`config.mk`:
```
export PLATFORM = ihp-sg13g2
export DESIGN_NAME = lp805x_presc_tick_flat
export DESIGN_NICKNAME = d
export VERILOG_FILES = /design/src/rtl/lp805x_presc_tick_if.sv /design/src/rtl/lp805x_presc_tick.sv /design/src/flat_wrapper.sv
export SDC_FILE = /design/constraint.sdc
export NUM_CORES = 1
export LEC_CHECK = 0
export BUFFER_PORTS_ARGS = -buffer_cell sg13g2_buf_4
export CAP_MARGIN = 0
export CORE_MARGIN = 20
export CORE_UTILIZATION = 40
export DETAILED_ROUTE_END_ITERATION = 6
export HOLD_SLACK_MARGIN = 0.02
export PLACE_DENSITY = 0.57
export SETUP_SLACK_MARGIN = 0.2
export SLEW_MARGIN = 10
export SYNTH_ARGS = -nofsm -noshare
export SYNTH_HDL_FRONTEND = slang
export SYNTH_SLANG_ARGS = --single-unit
```
`constraint.sdc`:
```
create_clock -name clk -period 1.4 [get_ports clk]
set_input_delay 0.21 -clock clk [delete_from_list [all_inputs] [get_ports clk]]
set_output_delay 0.21 -clock clk [all_outputs]
set_load 0.005 [all_outputs]
```
`src/rtl/lp805x_presc_tick_if.sv`:
```
// Handshake bundle between the frequency-scale controller and the prescaler tick generator.
// The controller drives index loads and run control; the generator returns tick, phase and index status.
interface lp805x_presc_tick_if;
    logic [2:0] index;
    logic       index_ld;
    logic       enable;
    logic       clr;
    logic       tick;
    logic       phase;
    logic [2:0] cur_index;
    logic       pend;

    modport master (
        output index, index_ld, enable, clr,
        input  tick, phase, cur_index, pend
    );

    modport slave (
        input  index, index_ld, enable, clr,
        output tick, phase, cur_index, pend
    );
endinterface

```
`src/rtl/lp805x_presc_tick.sv`:
```
// Programmable tick generator: one-cycle tick and square phase every BASE_DIV<<(7-cur_index) clocks.
// Index loads are double-buffered so a period in progress is never truncated or stretched.
module lp805x_presc_tick #(
    parameter int BASE_DIV = 12,
    parameter int CNT_W    = 11
) (
    input  logic                 clk,
    input  logic                 rst,
    lp805x_presc_tick_if.slave   bus
);

    logic [CNT_W-1:0] cnt_q, cnt_d;
    logic             tick_q, tick_d;
    logic             phase_q, phase_d;
    logic [2:0]       cur_q, cur_d;
    logic [2:0]       pend_idx_q, pend_idx_d;
    logic             pend_q, pend_d;

    logic [CNT_W-1:0] period;
    logic [CNT_W-1:0] period_last;
    logic             wrap;

    assign period      = CNT_W'(BASE_DIV) << (3'd7 - cur_q);
    assign period_last = period - CNT_W'(1);
    assign wrap        = bus.enable && (cnt_q == period_last);

    // Next-state: clr first, then idle (no period to protect), then wrap, then normal counting.
    always_comb begin
        cnt_d      = cnt_q;
        tick_d     = 1'b0;
        phase_d    = phase_q;
        cur_d      = cur_q;
        pend_idx_d = pend_idx_q;
        pend_d     = pend_q;

        if (bus.clr) begin
            cnt_d   = '0;
            phase_d = 1'b0;
            pend_d  = 1'b0;
            if (bus.index_ld) begin
                cur_d      = bus.index;
                pend_idx_d = bus.index;
            end else if (pend_q) begin
                cur_d = pend_idx_q;
            end
        end else if (!bus.enable) begin
            if (bus.index_ld) begin
                cur_d      = bus.index;
                pend_idx_d = bus.index;
                cnt_d      = '0;
                pend_d     = 1'b0;
            end else if (pend_q) begin
                cur_d  = pend_idx_q;
                cnt_d  = '0;
                pend_d = 1'b0;
            end
        end else if (wrap) begin
            cnt_d   = '0;
            tick_d  = 1'b1;
            phase_d = ~phase_q;
            pend_d  = 1'b0;
            // A load landing on the wrap edge bypasses the buffer and sizes the new period.
            if (bus.index_ld) begin
                cur_d      = bus.index;
                pend_idx_d = bus.index;
            end else if (pend_q) begin
                cur_d = pend_idx_q;
            end
        end else begin
            cnt_d = cnt_q + CNT_W'(1);
            if (bus.index_ld) begin
                pend_idx_d = bus.index;
                pend_d     = 1'b1;
            end
        end
    end

    always_ff @(posedge clk or posedge rst) begin
        if (rst) begin
            cnt_q      <= '0;
            tick_q     <= 1'b0;
            phase_q    <= 1'b0;
            cur_q      <= 3'd0;
            pend_idx_q <= 3'd0;
            pend_q     <= 1'b0;
        end else begin
            cnt_q      <= cnt_d;
            tick_q     <= tick_d;
            phase_q    <= phase_d;
            cur_q      <= cur_d;
            pend_idx_q <= pend_idx_d;
            pend_q     <= pend_d;
        end
    end

    assign bus.tick      = tick_q;
    assign bus.phase     = phase_q;
    assign bus.cur_index = cur_q;
    assign bus.pend      = pend_q;

endmodule
```
`src/flat_wrapper.sv`:
```
// flat-port wrapper written by rule: the top's interface ports become plain ports
module lp805x_presc_tick_flat 
#(
    parameter int BASE_DIV = 12,
    parameter int CNT_W    = 11
)
  (clk, rst, bus_index, bus_index_ld, bus_enable, bus_clr, bus_tick, bus_phase, bus_cur_index, bus_pend);
  lp805x_presc_tick_if bus_i ();
  input  logic clk;
  input  logic rst;
  input wire logic [$bits(bus_i.index)-1:0] bus_index;
  input wire logic [$bits(bus_i.index_ld)-1:0] bus_index_ld;
  input wire logic [$bits(bus_i.enable)-1:0] bus_enable;
  input wire logic [$bits(bus_i.clr)-1:0] bus_clr;
  output wire logic [$bits(bus_i.tick)-1:0] bus_tick;
  output wire logic [$bits(bus_i.phase)-1:0] bus_phase;
  output wire logic [$bits(bus_i.cur_index)-1:0] bus_cur_index;
  output wire logic [$bits(bus_i.pend)-1:0] bus_pend;
  assign bus_i.index = bus_index;
  assign bus_i.index_ld = bus_index_ld;
  assign bus_i.enable = bus_enable;
  assign bus_i.clr = bus_clr;
  assign bus_tick = bus_i.tick;
  assign bus_phase = bus_i.phase;
  assign bus_cur_index = bus_i.cur_index;
  assign bus_pend = bus_i.pend;
  lp805x_presc_tick #(.BASE_DIV(BASE_DIV), .CNT_W(CNT_W)) u_core (.clk(clk), .rst(rst), .bus(bus_i));
endmodule
```
==> reports/summary.txt, run 1 <==
Root buffer cell: buf_4
Syn Area/Cell: 17.1 sq um
Most common cell in the synthesized netlist: dfrbpq_1
Most used cell along the critical path: buf_2
Critical Path Source: u_core.bus.cur_index[1]$_DFFE_PP0P_
Status: finished clean
CP max FO: 5
Vias per cell: 5.88
Slew Limit Fails: 0
CP peak stage delay: 0.22 ns
FF+latch count, synth: 20
Largest net degree at the start of global routing: 9
Initial cell density of the core: 0.427
First-pass GRT wire length: 5.86 mm
Num CTS Buffers: 5
CP required: 1.46 ns
Depth of the worst register-to-register path: 8
Internal: 1.09 mW
Gate power share: 0.177
Dpl hpwl: 2.70 mm
Flop-to-flop setup slack: 0.06 ns
Nets: 172
Taps Inserted: 0
Min Tclk post-route: 1.34 ns
Clk buf depth: 2
Area leader, netlist: dfrbpq_1
Reg2reg end: u_core.bus.cur_index[2]$_DFFE_PP0P_
Syn Inst Count: 122
Worst hold path stage count: 2
Layout cell share with drive strength beyond 1: 0.273
Top cells by area, synth: dfrbpq_1 47%, nor2_1 6.6%, xnor2_1 6.3%, mux2_1 5.2%, a21o_1 3.0%
Synth-to-layout area growth: 24.4%
Hold Path End: u_core.bus.phase$_DFFE_PP0P_
DR iter-0 viols: 58
Die Area: 0.0126 sq mm
Period utilization: 0.957
Core area: 0.00490 sq mm
Critical Path Sink Type: register
Crit-path slowest cell: dfrbpq_2
Worst r2r src: u_core.bus.cur_index[1]$_DFFE_PP0P_
Via count: 970
Max-Cap Viols: 0
Power density over the cells: 521 mW/mm^2
HP Start: bus_clr
Yosys cell types: 29
Final hold violations: 0
Fraction of power spent switching nets: 0.192
# DRC: 0
Crit path kind: register to register
Clock Power Share: 0.211
Share of the synthesized area in the top cell type: 0.469
Commonest cells in the synthesized netlist: 20 x dfrbpq_1, 19 x nor2_1, 9 x inv_1, 9 x xnor2_1, 7 x nor3_1
Fin Setup TNS: 0 ns
Vias in the first global route: 972
Sequential area share after synthesis: 0.469
Cell Area, Synth: 0.00209 sq mm
FP Rows: 18
Die W: 112 um
Fin util: 0.531
Max-fanout violation count: 0
Clk_skew: 0.00853 ns
Clock latency on the worst-skew pair: 0.19 ns
Worst slew margin: 0.908
Clock-pin slew reported for the worst setup and hold paths after clock tree synthesis: 0.05 ns
Pre-Repair DR Iteration Count: 4
Global placer's final weighted congestion: 0.464
Post-route cell area: 0.00260 sq mm
Main flop type after synthesis: dfrbpq_1
RSZ-0062 raised after global routing: true
Setup-failing EPs final: 0
CTS tree: done
Leakage: 156 nW
Port buffer count: 13
Yosys warning total: 1
Max IR drop VDD: 0.00474 V
H-tree lvl count: 2
Post-DRT Antenna Nets: 0
ANT cells: 0
Critical Path AT: 1.40 ns
Grt ovf: 0
Initial antenna violation count: 0
Psw: 0.260 mW
Worst Setup Start Kind: register
Post-Route WL: 3.73 mm
Die height: 112 um
Measured slew at the worst slew-check pin: 0.231 ns
Critical Path, Cell by Cell: buf_2 > a21o_1 > a22oi_1 > nand4_1 > nor4_2 > o21ai_1 > buf_2 > mux2_1
WL per Instance: 22.6 um
Min-Delay Path Class: primary input to register
Io pins: 14
Sequential power share: 0.612
Dpl cell area: 0.00232 sq mm
Clock Sinks: 20
Fmax: 746 MHz
Overall routing resource usage: 0.0427
Post-synth net total: 130
[placed cells by master, fill, tap and decap left out, types with 4 or more instances in the layout]
cell type / Yosys / layout
nand2b_1: 4 / 4
inv_1: 9 / 9
nor4_2: 1 / 4
nor2_2: 0 / 8
nor2_1: 19 / 11
dfrbpq_2: 0 / 5
nand2_1: 4 / 4
xnor2_1: 9 / 9
mux2_1: 6 / 6
a21o_1: 5 / 5
and2_1: 5 / 5
nor3_1: 7 / 5
buf_4: 1 / 19
buf_1: 0 / 23
dfrbpq_1: 20 / 15
[worst max-delay path, delay by kind of cell, from the launching register on]
kind,cells,cell delay (ns)
AO/OA/AOI/OAI,3,0.27
buffers and inverters,2,0.19
flip-flops,1,0.22
AND/OR/NAND/NOR,2,0.41
multiplexers,1,0.13
[registers in the layout, summed over array words and instances, names as in the netlist]
name / cells
u_core.bus.cur_index: 3
u_core.bus.pend: 1
u_core.bus.phase: 1
u_core.bus.tick: 1
u_core.cnt_q: 11
u_core.pend_idx_q: 3
[how the worst max path moves through the flow]
stage	cells after the start	endpoint
2_1_floorplan	7	u_core.bus.cur_index[2]$_DFFE_PP0P_
3_3_place_gp	7	u_core.bus.cur_index[0]$_DFFE_PP0P_
3_5_place_dp	7	u_core.bus.cur_index[2]$_DFFE_PP0P_
4_1_cts	8	u_core.bus.cur_index[2]$_DFFE_PP0P_
5_1_grt	8	u_core.bus.cur_index[2]$_DFFE_PP0P_
6_report	8	u_core.bus.cur_index[2]$_DFFE_PP0P_
[layer usage]
metal | track usage | up-vias | wire length, um
Metal1 | - | 520 | -
Metal2 | 0.107 | 418 | 1970
Metal3 | 0.0681 | 32 | 1590
Metal4 | 0.00117 | 0 | 166
Metal5 | 0 | - | 0
[timing repair]
item	4_1_cts	5_1_grt
gates resized for setup	12	6
setup buffers	10	4
pin swaps	11	8
endpoints found under the setup margin	12	15
hold buffers	0	0
[layout make-up]
type                    instances  area, sq um
inverters                       9         49.0
multi-input cells              89         1050
fillers                       282         2300
clock buffers                   8         94.3
repair buffers                 39          423
flip-flops and latches         20          989
[power by group through the flow]
stage                     clock [mW]  combinational [mW]  sequential, mW
after global placement             0               0.191           0.839
after detailed placement           0               0.191           0.841
after floorplan                    0               0.156           0.833
final                          0.285               0.240           0.828
after CTS                      0.294               0.221           0.827
after global routing           0.311               0.261           0.831
[metrics by stage]
step,hold WS (ns),cells,worst slack (ns),total power [mW]
finish,0.176,165,0.0604,1.35
CTS,0.168,161,0.102,1.34
detailed placement,0.316,143,0.0239,1.03
global placement,0.314,143,0.000856,1.03
global route,0.175,165,-0.0380,1.40
floorplan,0.263,122,0.202,0.988
[cells by family (layout without fill, tap and decap cells)]
| family | Yosys count | in the layout | share of synthesized area |
|---|---|---|---|
| buffers and inverters | 13 | 56 | 0.0677 |
| muxes | 6 | 6 | 0.0521 |
| and+or+nand+nor | 56 | 56 | 0.247 |
| DFF | 20 | 20 | 0.469 |
| xor gates and xnor gates | 12 | 12 | 0.0833 |
| AOI/OAI and AO/OA | 15 | 15 | 0.0807 |
(Power assumes the default switching activity.)
==> run 2: changes to the inputs <==
==> constraint.sdc (replaced) <==
create_clock -name clk -period 1.4 [get_ports clk]
set_input_delay 0.14 -clock clk [delete_from_list [all_inputs] [get_ports clk]]
set_output_delay 0.14 -clock clk [all_outputs]
set_load 0.005 [all_outputs]
==> run 2 against run 1 <==
  * Sequential share of layout area is 0.070 points higher
  * Register-to-register slack hardly changed
  * Clock skew is 0.0020 ns lower
  * Sequential power is 0.5% lower
  * Worst setup slack hardly changed
  * Die area stayed put
  * First-iteration DRC count is 36% lower
  * Cell area stayed put
  * Critical path depth stayed put
  * Critical path type unchanged
  * Via count is 3.0% higher
  * Critical endpoint unchanged
  * Flip-flop and latch count stayed put
==> reports/summary.txt, run 2 (synthesis results as in run 1) <==
Status: finished clean
Metal2 WL: 1.90 mm
Final Non-Filler Cells: 164
Most frequent cells in the layout: 21 x buf_1, 19 x buf_4, 14 x dfrbpq_1
# DRC: 0
CP delay by family, top: simple AND/OR/NAND/NOR gates
Nets: 171
First-pass GRT wire length: 5.77 mm
ANT cells: 0
DR iter-0 viols: 37
Initial antenna violation count: 0
Depth of the worst register-to-register path: 8
Clock-pin slew reported for the worst setup and hold paths after clock tree synthesis: 0.04 ns
Clk buf depth: 2
Max reg flops: 11
HP Start: bus_clr
Vias per cell: 6.09
Max-fanout violation count: 0
Flop-to-flop setup slack: 0.06 ns
Clock latency on the worst-skew pair: 0.19 ns
# placed instances: 142
Power density over the cells: 520 mW/mm^2
Measured slew at the worst slew-check pin: 0.251 ns
H-tree lvl count: 2
Total Power: 1.35 mW
Critical Path Source: u_core.bus.cur_index[1]$_DFFE_PP0P_
Top reg by flops: u_core.cnt_q
Initial cell density of the core: 0.427
Num CTS Buffers: 5
Post-Route WL: 3.61 mm
Worst Setup Start Kind: register
Crit-path slowest cell: nor4_2
Metal3 routed WL: 1.59 mm
Min-Delay Path Class: primary input to register
Critical Path, Cell by Cell: buf_2 > a21o_1 > a22oi_1 > nand4_1 > nor4_2 > o21ai_1 > buf_2 > mux2_1
Post-DRT Antenna Nets: 0
Max-Cap Viols: 0
Crit path kind: register to register
Synth-to-layout area growth: 24.4%
Critical Path Sink Type: register
RSZ-0062 raised after global routing: true
Worst slew margin: 0.900
CP required: 1.47 ns
Critical Path AT: 1.41 ns
Global placer's final weighted congestion: 0.464
Io pins: 14
Vias in the first global route: 997
Taps Inserted: 0
Min Tclk post-route: 1.34 ns
WL Metal4: 112 um
Final hold violations: 0
Core area: 0.00490 sq mm
Worst r2r src: u_core.bus.cur_index[1]$_DFFE_PP0P_
WL per Instance: 22.0 um
Fmax: 747 MHz
Dpl hpwl: 2.62 mm
FP Rows: 18
Overall routing resource usage: 0.0416
Die height: 112 um
WP buf/inv: 2
Max IR drop VDD: 0.00448 V
Worst setup path endpoint: u_core.bus.cur_index[2]$_DFFE_PP0P_
Port buffer count: 13
Die W: 112 um
Fin Setup TNS: 0 ns
Layout cell share with drive strength beyond 1: 0.293
Leakage: 159 nW
Largest net degree at the start of global routing: 9
Via count: 999
Reg2reg end: u_core.bus.cur_index[2]$_DFFE_PP0P_
CTS tree: done
Period utilization: 0.957
Clk_skew: 0.00656 ns
Root buffer cell: buf_4
Most common cell after layout, fill and taps aside: buf_1
CP max FO: 5
Clock Sinks: 20
Slew Limit Fails: 0
Die Area: 0.0126 sq mm
Pre-Repair DR Iteration Count: 4
Most used cell along the critical path: buf_2
Fin util: 0.531
Setup-failing EPs final: 0
CP peak stage delay: 0.22 ns
Grt ovf: 0
Levels on crit path: 8
run 2: changes by cell type in the layout (fill, tap and decap cells not counted):
cell,change
buf_2,+1
nor2_1,-1
nor2_2,+1
dfrbpq_2,+1
buf_1,-2
dfrbpq_1,-1
run 2: layout make-up:
| class | instances | area (sq um) |
|---|---|---|
| fill | 273 | 2300 |
| multi-input combinational | 89 | 1050 |
| sequential | 20 | 991 |
| timing repair buffer | 38 | 417 |
| clock buffer | 8 | 94.3 |
| inverter | 9 | 49.0 |
run 2: through the flow:
stage                     hold WS, ns  instance area [sq um]  setup slack, ns
after floorplan                 0.193                   2130            0.202
after detailed placement        0.300                   2310           0.0114
after global placement          0.300                   2310          0.00141
final                           0.104                   2600           0.0607
after global routing            0.101                   2600          -0.0360
after CTS                      0.0975                   2510           0.0970
run 2: worst min-delay path by stage:
| stage | slack, ns | endpoint | cells after the start |
|---|---|---|---|
| 4_1_cts | 0.1 | u_core.bus.phase$_DFFE_PP0P_ | 2 |
| 3_5_place_dp | 0.30 | u_core.bus.phase$_DFFE_PP0P_ | 2 |
| 5_1_grt | 0.10 | u_core.bus.phase$_DFFE_PP0P_ | 2 |
| 3_3_place_gp | 0.30 | u_core.bus.phase$_DFFE_PP0P_ | 2 |
| 6_report | 0.10 | u_core.bus.phase$_DFFE_PP0P_ | 2 |
| 2_1_floorplan | 0.19 | u_core.cnt_q[0]$_DFFE_PP0P_ | 1 |
run 2: worst reg2reg max path: stages (launching register included):
cell	delay (ns)
dfrbpq_2	0.21
buf_2	0.09
a21o_1	0.10
a22oi_1	0.07
nand4_1	0.20
nor4_2	0.22
o21ai_1	0.08
buf_2	0.10
mux2_1	0.14
run 2: power breakdown:
| part | internal, mW | switching (mW) |
|---|---|---|
| clock | 0.155 | 0.130 |
| combinational | 0.131 | 0.110 |
| sequential | 0.807 | 0.0178 |
run 2: what timing repair did:
item                       CTS  global route
setup endpoints to repair   12            15
pin swaps                   11             8
setup buffers                8             6
hold buffers                 0             0
gates resized for setup     11            10
run 2: routing by layer:
layer	track usage	part of all wire	vias to the layer above
Metal5	0	0	-
Metal4	0	0.031	0
Metal3	0.0675	0.44	22
Metal2	0.103	0.53	460
Metal1	-	-	517
==> run 3: changes to the inputs <==
Settings changed: GPL_TIMING_DRIVEN set to 0, SLEW_MARGIN 10 to 20.
==> run 3 against run 2 <==
  * The flow now finishes with violations (negative setup slack)
  * First-iteration DRC count decreased by 14%
  * Worst hold slack got worse by 0.0038 ns
  * Die area unchanged
  * Wire length increased by 7.2%
  * Clock power about the same
  * Largest cell class unchanged
  * Largest power group unchanged
  * Global-route usage increased by 0.54 points
  * Critical path type unchanged
  * Highest routed layer unchanged
==> reports/summary.txt, run 3 (synthesis results as in run 1) <==
Final Non-Filler Cells: 163
Status: complete, but fails checks
Max reg flops: 11
Failing checks: negative setup slack
Initial cell density of the core: 0.427
Dpl cell area: 0.00237 sq mm
Most used cell along the critical path: buf_16
Slew Limit Fails: 0
CTS tree: done
# DRC: 0
Final hold violations: 0
Reg area: 985 sq um
Worst Setup Start Kind: register
Fmax: 703 MHz
CP delay by family, top: simple AND/OR/NAND/NOR gates
Post-route cell area: 0.00273 sq mm
Io pins: 14
Post-DRT Antenna Nets: 0
WL Metal4: 43 um
Min Tclk post-route: 1.42 ns
Total Power: 1.42 mW
Setup-failing EPs final: 9
WHS: 0.0997 ns
H-tree lvl count: 2
Leakage: 154 nW
Clock-pin slew reported for the worst setup and hold paths after clock tree synthesis: 0.05 ns
Fin Setup TNS: -0.153 ns
Overall routing resource usage: 0.0470
Dpl hpwl: 2.79 mm
Period utilization: 1.02
Pre-Repair DR Iteration Count: 4
Most frequent cells in the layout: 19 x buf_4, 17 x dfrbpq_1, 15 x buf_1
Metal3 routed WL: 1.74 mm
Fin util: 0.558
Metal2 WL: 2.08 mm
Clk buf depth: 2
Critical Path, Cell by Cell: buf_16 > buf_16 > buf_1 > xnor2_1 > nor3_2 > nor4_2 > nor4_2 > buf_1 > or3_2 > buf_8 > buf_16 > nor2_2
FP Rows: 18
Core area: 0.00490 sq mm
Largest net degree at the start of global routing: 9
Die height: 112 um
Crit path kind: register to register
Worst slew margin: 0.896
RSZ-0062 raised after global routing: true
Max IR drop VDD: 0.00365 V
Power density over the cells: 519 mW/mm^2
Initial antenna violation count: 0
Clock latency on the worst-skew pair: 0.19 ns
Critical Path Sink Type: register
Critical Path AT: 1.49 ns
Clock Sinks: 20
Vias in the first global route: 1,048
Root buffer cell: buf_4
Port buffer count: 13
# placed instances: 142
Final worst setup slack: -0.0227 ns
Num CTS Buffers: 5
DR iter-0 viols: 32
WP buf/inv: 6
Die Area: 0.0126 sq mm
Top reg by flops: u_core.cnt_q
Crit-path slowest cell: dfrbpq_2
Via count: 962
Most common cell after layout, fill and taps aside: buf_4
Die W: 112 um
Fill cells: 272
Taps Inserted: 0
First-pass GRT wire length: 6.47 mm
Post-Route WL: 3.87 mm
CP max FO: 8
WL per Instance: 23.7 um
Measured slew at the worst slew-check pin: 0.260 ns
Global placer's final weighted congestion: 0.464
Nets: 170
Hold_buf cts: 0
Layout cell share with drive strength beyond 1: 0.301
Dpl ws: -0.270 ns
Vias per cell: 5.90
Clk_skew: 0.00652 ns
Min-Delay Path Class: primary input to register
CP required: 1.47 ns
ANT cells: 0
Max-fanout violation count: 0
Max-Cap Viols: 0
Synth-to-layout area growth: 30.7%
Grt ovf: 0
CP peak stage delay: 0.21 ns
Area of the multi-input gates: 0.00103 sq mm
[run 3: cell type report]
| cell class | instances | share of cell area |
|---|---|---|
| timing repair buffer | 33 | 0.167 |
| buffer | 4 | 0.0425 |
| clock buffer | 8 | 0.0345 |
| sequential | 20 | 0.361 |
| multi-input combinational | 89 | 0.377 |
| inverter | 9 | 0.0186 |
[run 3: worst paths after layout]
check,from,depth (start not counted),endpoint,slack [ns]
max in group asynchronous,rst,4,u_core.bus.cur_index[0]$_DFFE_PP0P_,0.58
min in group asynchronous,rst,2,u_core.cnt_q[8]$_DFFE_PP0P_,0.23
min,bus_clr,2,u_core.cnt_q[0]$_DFFE_PP0P_,0.1
max reg2reg,u_core.bus.cur_index[1]$_DFFE_PP0P_,12,u_core.cnt_q[5]$_DFFE_PP0P_,-0.02
min reg2reg,u_core.bus.phase$_DFFE_PP0P_,2,u_core.bus.phase$_DFFE_PP0P_,0.33
max,u_core.bus.cur_index[1]$_DFFE_PP0P_,12,u_core.cnt_q[5]$_DFFE_PP0P_,-0.02
[run 3: per-layer routing]
layer,part of all wire,up-vias,GRT usage
Metal1,-,520,-
Metal2,0.54,434,0.123
Metal3,0.45,8,0.0721
Metal4,0.011,0,0
Metal5,0,-,0
[run 3: power breakdown]
part           switching (mW)  internal (mW)  total, mW
Combinational           0.124          0.185      0.309
Clock                   0.132          0.155      0.287
Sequential             0.0139          0.806      0.820
[run 3: repair_timing]
item | CTS | global route
pin swaps | 14 | 6
setup buffers | 10 | 3
setup endpoints to repair | 15 | 15
gates resized for setup | 26 | 1
gates cloned | 0 | 0
